$ cat src/rtl/inertial_delay_pkg.sv
// Shared types and helpers for the inertial delay bank: channel state encoding
// and the effective-delay rule applied when a transition is detected.
package inertial_delay_pkg;

  localparam int CNT_W_DEF = 4;
  // Widest delay the helper handles; callers cast to their own counter width.
  localparam int DLY_MAX_W = 16;

  typedef logic [DLY_MAX_W-1:0] dly_t;

  typedef enum logic {
    ST_IDLE = 1'b0,
    ST_PEND = 1'b1
  } chan_state_e;

  // A programmed delay of zero behaves exactly like a delay of one edge.
  function automatic dly_t eff_delay(input logic tgt, input dly_t rise, input dly_t fall);
    dly_t d;
    d = tgt ? rise : fall;
    if (d == '0) d = dly_t'(1);
    return d;
  endfunction

endpackage

$ cat src/rtl/inertial_delay_chan.sv
// One inertial delay channel: follows the (optionally inverted) input after the
// rise/fall delay captured at detection, swallowing pulses shorter than that.
module inertial_delay_chan
  import inertial_delay_pkg::*;
#(
  parameter int CNT_W  = CNT_W_DEF,
  parameter bit INVERT = 1'b1
) (
  input  logic             clk,
  input  logic             rst_n,
  input  logic             din,
  input  logic [CNT_W-1:0] rise_q,
  input  logic [CNT_W-1:0] fall_q,
  output logic             dout,
  output logic             busy
);

  chan_state_e      state_reg;
  logic [CNT_W-1:0] cnt_reg;
  logic             pend_reg;
  logic             dout_reg;
  logic             tgt;
  logic [CNT_W-1:0] dly;

  assign tgt = din ^ INVERT;
  assign dly = CNT_W'(eff_delay(tgt, dly_t'(rise_q), dly_t'(fall_q)));

  always_ff @(posedge clk or negedge rst_n) begin
    if (!rst_n) begin
      state_reg <= ST_IDLE;
      cnt_reg   <= '0;
      pend_reg  <= INVERT;
      dout_reg  <= INVERT;
    end else begin
      case (state_reg)
        ST_IDLE: begin
          if (tgt != dout_reg) begin
            if (dly == CNT_W'(1)) begin
              dout_reg <= tgt;
            end else begin
              cnt_reg   <= dly - CNT_W'(1);
              pend_reg  <= tgt;
              state_reg <= ST_PEND;
            end
          end
        end
        ST_PEND: begin
          // Input reverted before the delay elapsed: drop the pulse entirely.
          if (tgt != pend_reg) begin
            cnt_reg   <= '0;
            state_reg <= ST_IDLE;
          end else if (cnt_reg == CNT_W'(1)) begin
            dout_reg  <= pend_reg;
            cnt_reg   <= '0;
            state_reg <= ST_IDLE;
          end else begin
            cnt_reg <= cnt_reg - CNT_W'(1);
          end
        end
        default: state_reg <= ST_IDLE;
      endcase
    end
  end

  assign dout = dout_reg;
  assign busy = (state_reg == ST_PEND);

endmodule

$ cat src/rtl/inertial_delay_bank.sv
// Bank of WIDTH independent inertial delay channels sharing programmable
// rise/fall delay registers.
module inertial_delay_bank
  import inertial_delay_pkg::*;
#(
  parameter int WIDTH    = 32,
  parameter int CNT_W    = CNT_W_DEF,
  parameter bit INVERT   = 1'b1,
  parameter int RISE_DEF = 2,
  parameter int FALL_DEF = 1
) (
  input  logic             clk,
  input  logic             rst_n,
  input  logic             cfg_we,
  input  logic [CNT_W-1:0] cfg_rise,
  input  logic [CNT_W-1:0] cfg_fall,
  input  logic [WIDTH-1:0] din,
  output logic [WIDTH-1:0] dout,
  output logic [WIDTH-1:0] busy,
  output logic             any_busy,
  output logic [CNT_W-1:0] rise_q,
  output logic [CNT_W-1:0] fall_q
);

  logic [CNT_W-1:0] rise_reg;
  logic [CNT_W-1:0] fall_reg;

  // Channels see the pre-write values on a cfg_we edge, so a detection on
  // that same edge captures the old delay.
  always_ff @(posedge clk or negedge rst_n) begin
    if (!rst_n) begin
      rise_reg <= CNT_W'(RISE_DEF);
      fall_reg <= CNT_W'(FALL_DEF);
    end else if (cfg_we) begin
      rise_reg <= cfg_rise;
      fall_reg <= cfg_fall;
    end
  end

  assign rise_q = rise_reg;
  assign fall_q = fall_reg;

  generate
    for (genvar gi = 0; gi < WIDTH; gi++) begin : g_chan
      inertial_delay_chan #(
        .CNT_W  (CNT_W),
        .INVERT (INVERT)
      ) u_chan (
        .clk    (clk),
        .rst_n  (rst_n),
        .din    (din[gi]),
        .rise_q (rise_reg),
        .fall_q (fall_reg),
        .dout   (dout[gi]),
        .busy   (busy[gi])
      );
    end
  endgenerate

  assign any_busy = |busy;

endmodule

$ cat config.mk
export PLATFORM = ihp-sg13g2
export DESIGN_NAME = inertial_delay_bank
export DESIGN_NICKNAME = d
export VERILOG_FILES = /design/src/rtl/inertial_delay_pkg.sv /design/src/rtl/inertial_delay_chan.sv /design/src/rtl/inertial_delay_bank.sv
export SDC_FILE = /design/constraint.sdc
export NUM_CORES = 1
export LEC_CHECK = 0
export ABC_AREA = 1
export BUFFER_PORTS_ARGS = -buffer_cell sg13g2_buf_4
export CAP_MARGIN = 30
export CELL_PAD_IN_SITES_DETAIL_PLACEMENT = 1
export CELL_PAD_IN_SITES_GLOBAL_PLACEMENT = 1
export CORE_ASPECT_RATIO = 0.5
export CORE_UTILIZATION = 48
export CTS_CLUSTER_DIAMETER = 120
export DETAILED_ROUTE_END_ITERATION = 6
export GPL_ROUTABILITY_DRIVEN = 1
export PLACE_DENSITY_LB_ADDON = 0.1
export SLEW_MARGIN = 30
export SYNTH_ARGS = -nofsm -noshare
export SYNTH_HDL_FRONTEND = slang
export SYNTH_SLANG_ARGS = --single-unit
$ cat constraint.sdc
create_clock -name clk -period 1.07 [get_ports clk]
set_input_delay 0.0535 -clock clk [delete_from_list [all_inputs] [get_ports clk]]
set_output_delay 0.0535 -clock clk [all_outputs]
set_load 0.05 [all_outputs]
* Word level (Yosys, flattened, before mapping)
Cells that the tools add are included.
** Storage, ports and cells
- Bits in read-only memories :: 0
- Bits in writable memories :: 0
- Word-level logic and storage cells :: 1251
- Memories kept :: 0
- Latch bits :: 0
- Output and inout bits :: 73
- Bits in registers :: 232
- Input port bits :: 43
** Cells by class
- Reduce and logical (&&, ||, !) cells :: 129
- Order comparisons :: 0
- Multipliers :: 0
- Div/mod/pow operators :: 0
- Multiplexer cells :: 544
- Add/subtract/negate cells :: 64
- Equal/unequal tests :: 288
- Shifts and indexed selects :: 0
- Bitwise gates (word level) :: 96
** Operator list (number)
- 4-bit 2-to-1 mux :: 192
- 16-bit logical NOT :: 32
- 4-bit by 1-bit equality test with 1-bit output, second input constant :: 64
- 1-bit 2-to-1 mux :: 256
- 4-bit one-hot mux with 2 select lines :: 32
- 4-bit by 1-bit subtractor with 4-bit output, second input constant :: 64
- 2-bit != test, second input constant :: 96
- 2-bit by 1-bit != test with 1-bit output, second input constant :: 64
- 1-bit one-hot mux with 2 select lines :: 64
- 4-bit AND reduction :: 32
- 1-bit inverter :: 96
- 3-bit AND reduction :: 32
- 1-bit != test :: 64
- 2-bit AND reduction :: 32
- 32-bit OR reduction :: 1

* Logic depth before layout (Yosys ltp)
- Depth in word-level cells :: 7
- Gate-level depth with buffers :: 13

* By module
Synthesis repeated with hierarchy kept, for this count alone.
** Unflattened totals
- Cells, all modules :: 3105
- Area, all modules :: 36474.9 µm²
** Modules (own cells, without submodules)
- inertial_delay_chan at g_chan[0].u_chan ... :: cells an instance 95, area each 1110.4 µm², instances 22
- inertial_delay_chan at g_chan[2].u_chan ... :: cells an instance 95, area each 1106.8 µm², instances 9
- inertial_delay_chan at g_chan[9].u_chan :: cells an instance 95, area each 1148.5 µm², instances 1
- inertial_delay_bank :: cells an instance 65, area each 936.2 µm², instances 1

* Least setup slack after synthesis
Ideal clock, no wire load.
- Path type :: register to register
- Start point :: reg rise_reg[3] (netlist: rise_q[3])
- End point :: reg g_chan[2].u_chan.cnt_reg[2]
- Slack :: -101 ps
- Library setup time :: 117 ps
- Buffers on the path :: 3
- Cell stages (with the launch flop) :: 14
- Arrival :: 1054 ps
- Cells stage by stage :: dfrbpq_1 -> buf_16 -> buf_16 -> inv_4 -> buf_4 -> nand2_1 -> nand2_1 -> nor2_1 -> nand2_1 -> nand2_1 -> nand2_1 -> nand2_1 -> nand2_1 -> nand2_2
** On the way
- Word-level cells in the longest chain between the ends :: 7
** RTL lines
- start: declaration :: line inertial_delay_bank.sv:25 : logic [CNT_W-1:0] rise_reg;
- start signal: assignment :: line inertial_delay_bank.sv:32 : rise_reg <= CNT_W'(RISE_DEF);
- start signal: assignment :: line inertial_delay_bank.sv:35 : rise_reg <= cfg_rise;
- 4-bit 2-to-1 mux (*) :: line inertial_delay_pkg.sv:19 : d = tgt ? rise : fall;
- 16-bit logical NOT :: line inertial_delay_pkg.sv:20 : if (d == '0) d = dly_t'(1);
- 4-bit 2-to-1 mux (*) :: line inertial_delay_pkg.sv:20
- 4-bit by 1-bit subtractor with 4-bit output :: line inertial_delay_chan.sv:41 : cnt_reg <= dly - CNT_W'(1);
- 4-bit 2-to-1 mux :: line inertial_delay_chan.sv:38 : if (dly == CNT_W'(1)) begin
- 4-bit 2-to-1 mux :: line inertial_delay_chan.sv:37 : if (tgt != dout_reg) begin
- 4-bit one-hot mux with 2 select lines :: line inertial_delay_chan.sv:35 : case (state_reg)
- end signal: assignment :: line inertial_delay_chan.sv:41
- end signal: assignment :: line inertial_delay_chan.sv:57 : cnt_reg <= cnt_reg - CNT_W'(1);
- end: declaration :: line inertial_delay_chan.sv:19 : logic [CNT_W-1:0] cnt_reg;
Mark *: on every way between the ends. The rest lies on a longest branch, timed or not. The select of a mux whose other input is x is not followed.
A chain may end at the register's enable or synchronous reset.

* Final worst setup path
- Start point :: reg g_chan[25].u_chan.state_reg
- End point :: out any_busy
** On the way
- Word-level cells in the longest chain between the ends :: 1
** RTL lines
- start: declaration :: line inertial_delay_chan.sv:18 : chan_state_e state_reg;
- start signal: assignment :: line inertial_delay_chan.sv:30 : state_reg <= ST_IDLE;
- start signal: assignment :: line inertial_delay_chan.sv:43 : state_reg <= ST_PEND;
- start signal: assignment :: line inertial_delay_chan.sv:51 : state_reg <= ST_IDLE;
- 32-bit OR reduction :: line inertial_delay_bank.sv:60 : assign any_busy = |busy;
- end: declaration :: line inertial_delay_bank.sv:20 : output logic any_busy,
No other way between the ends.

==> results.sh <==
export IMPL_cts_sinks=232
export IMPL_die_y_um=234
export IMPL_path_clk_slew_ps=30
export IMPL_reg2reg_depth=11
export IMPL_cts_root_buf="buf_16"
export IMPL_grt_ovfl_total=0
export IMPL_r2r_end="g_chan[27].u_chan.cnt_reg[3]"
export IMPL_largest_reg_flops=128
export IMPL_yosysWarningCount=1
export IMPL_max_freq_mhz=800
export IMPL_cp_end_kind="output pin"
export IMPL_p_int_mw=32.3
export IMPL_dieWidth_um=433
export IMPL_drive_gt1_share_pct=32.3
export IMPL_worstMarginPinSlew_ps=311
export IMPL_route_layer_metal2_wl_um=50300
export IMPL_placedCellCount=3501
export IMPL_vias=20200
export IMPL_drt_total_wl_um=86100
export IMPL_insertion_delay_ps=270
export IMPL_fillers=5778
export IMPL_synth_common_cells="nand2_1, inv_1, nand2_2"
export IMPL_final_cells=3707
export IMPL_coreArea_um2=78200
export IMPL_synth_area_um2=38100
export IMPL_antenna_found_initial=0
export IMPL_maxCapViolations=0
export IMPL_fin_crit_sh_pct=117
export IMPL_clockBufferDepth=3
export IMPL_gp_congestion=0.465
export IMPL_syn_nets=3288
export IMPL_final_setup_viol_count=138
export IMPL_htree_levels=3
export IMPL_ir_worst_vdd_v=0.0318
export IMPL_routed_via_density=5.46
export IMPL_grt_first_pass_wirelength_um=134000
export IMPL_combPwrFrac_pct=46.4
export IMPL_synth_cell_types=30
export IMPL_run_status="finished, violations left"
export IMPL_start_util_pct=48.7
export IMPL_ant_nets=0
export IMPL_crit_arrival_ps=1200
export IMPL_p_per_area_nw_per_um2=1150
export IMPL_switchingPower_mw=20.2
export IMPL_drt_first_iter_violations=940
export IMPL_tap_cells=0
export IMPL_drv_fanout=0
export IMPL_regArea_um2=11400
export IMPL_cp_start_kind="register"
export IMPL_track_usage_pct=10.6
export IMPL_period_needed_ps=1250
export IMPL_r2r_start="rise_q[3]"
export IMPL_grt_setup_unrepaired="yes"
export IMPL_p_leak_nw=1950
export IMPL_worst_setup_path_type="reg -> out"
export IMPL_cp_required_ps=1020
export IMPL_ioPinCount=116
export IMPL_dr_pass1_iters=6
export IMPL_synth_top_area_share_pct=29.8
export IMPL_drv_slew=0
export IMPL_die_area_um2=102000
export IMPL_num_rows=52
export IMPL_synth_area_top_cells="dfrbpq_1, nand2_1, nand2_2"
export IMPL_drc_errors=0
export IMPL_antenna_cells=0
export IMPL_multi_input_area_um2=22100
export IMPL_wl_per_cell_um=23.2
export IMPL_pwr_share_seq_pct=37.4
export IMPL_ys_seq_area_share_pct=29.8
export IMPL_clock_skew_ps=5.67
export IMPL_hold_viol=0
export IMPL_hold_path_class="in -> async"
export IMPL_wl_metal3_um=34400
export IMPL_syn2layout_area_growth_pct=20.0
export IMPL_synth_most_common_cell="nand2_1"
export IMPL_grt_max_degree=9
export IMPL_grt_pass1_vias=21100
export IMPL_rrSetupSlack_ps=-90
export IMPL_final_net_count=3749
export IMPL_routed_wl_metal4_um=1390
export IMPL_hpwl_um=63600
export IMPL_synthFlopType="dfrbpq_1"
export IMPL_swShare_pct=38.5
export IMPL_syn_avg_cell_area_um2=11.7
export IMPL_cp_max_fo=2
export IMPL_p_clk_share_pct=16.2
export IMPL_layout_setup_ws_ps=-180
export IMPL_cts_tree="built"
export IMPL_violations="negative setup slack"
export IMPL_ys_seq_elements=232
export IMPL_holdWs_ps=52.3
export IMPL_port_buffers=115
export IMPL_slew_limit_headroom_pct=87.6
export IMPL_yosys_area_top_type="dfrbpq_1"
export IMPL_netlist_instances=3245
export IMPL_cts_made_buffers=38
[timing repair]
action,in CTS,in global routing
hold buffers,21,0
endpoints found under the hold margin,18,0
pin swaps,158,193
resized for setup,177,346
setup buffers,107,64
endpoints found under the setup margin,117,219
[critical path, cell delays in order (launching register included)]
cell and delay (ps):
dfrbpq_1 170, inv_1 80, nand4_1 130, buf_2 130, nor4_2 210, nand2_2 90
buf_8 110
[cells by family after synthesis]
| group | synth area share (%) |
|---|---|
| AO/OA/AOI/OAI | 8.17 |
| XOR/XNOR | 2.25 |
| buffers and inverters | 16.1 |
| flip-flops | 29.8 |
| multiplexers | 0.143 |
| AND/OR/NAND/NOR | 43.5 |
[cell usage in the layout, fill, tap and decap left out, drive strengths merged]
master,synthesis,layout
a21o,32,32
dlygate4sd3,0,21
inv,381,381
buf,233,674
o21ai,202,202
mux2,3,3
a21oi,88,88
xnor2,26,26
and2,1,1
nand2,1441,1441
nor3,14,14
nor2b,22,22
nand4,9,9
nor4,2,2
nand3,124,124
nor2,340,340
nand3b,16,16
nand2b,46,46
dfrbpq,232,232
xor2,33,33
[power groups by stage]
stage	clock [mW]	sequential [mW]	combinational [mW]
final	8.54	19.6	24.4
after global routing	8.99	20.0	27.0
after CTS	8.64	19.6	22.7
after detailed placement	0	19.6	21.7
after global placement	0	19.5	21.0
after floorplan	0	18.6	17.2
[area by class of cell]
class                   count  area share [%]
multi-input cells        2399            48.4
clock buffers              41            4.07
inverters                 381            5.30
flip-flops and latches    232            24.9
repair buffers            654            17.4
[through the flow]
step	utilization, %	TNS (ps)	worst slack, ps	total power, mW	instance area (um^2)
2_1_floorplan	-	0	11.1	35.8	38100
3_3_place_gp	50.9	-221	-56.5	40.5	39800
3_5_place_dp	50.9	-2150	-48.1	41.3	39800
4_1_cts	56.1	-1300	-260	50.9	43900
5_1_grt	58.4	-17250	-293	56.0	45700
6_report	58.4	-5700	-180	52.6	45700
[per-layer routing]
metal / share of wire (%) / track usage, %
Metal2: 58 / 27.6
Metal3: 40 / 16.1
Metal4: 1.6 / 0.0294
Metal5: 0 / 0
[how the worst max path moves through the flow]
stage                           start                      endpoint  slack (ps)  cells after the start
5_1_grt         g_chan[7].u_chan.busy                      any_busy        -290                      5
6_report       g_chan[25].u_chan.busy                      any_busy        -180                      6
2_1_floorplan               rise_q[3]   g_chan[2].u_chan.cnt_reg[2]          10                     13
4_1_cts         g_chan[7].u_chan.busy                      any_busy        -260                      5
3_5_place_dp                rise_q[3]  g_chan[18].u_chan.cnt_reg[0]         -50                     10
3_3_place_gp    g_chan[8].u_chan.busy                      any_busy         -60                      6
No activity file was read; power rests on OpenSTA's default activity.
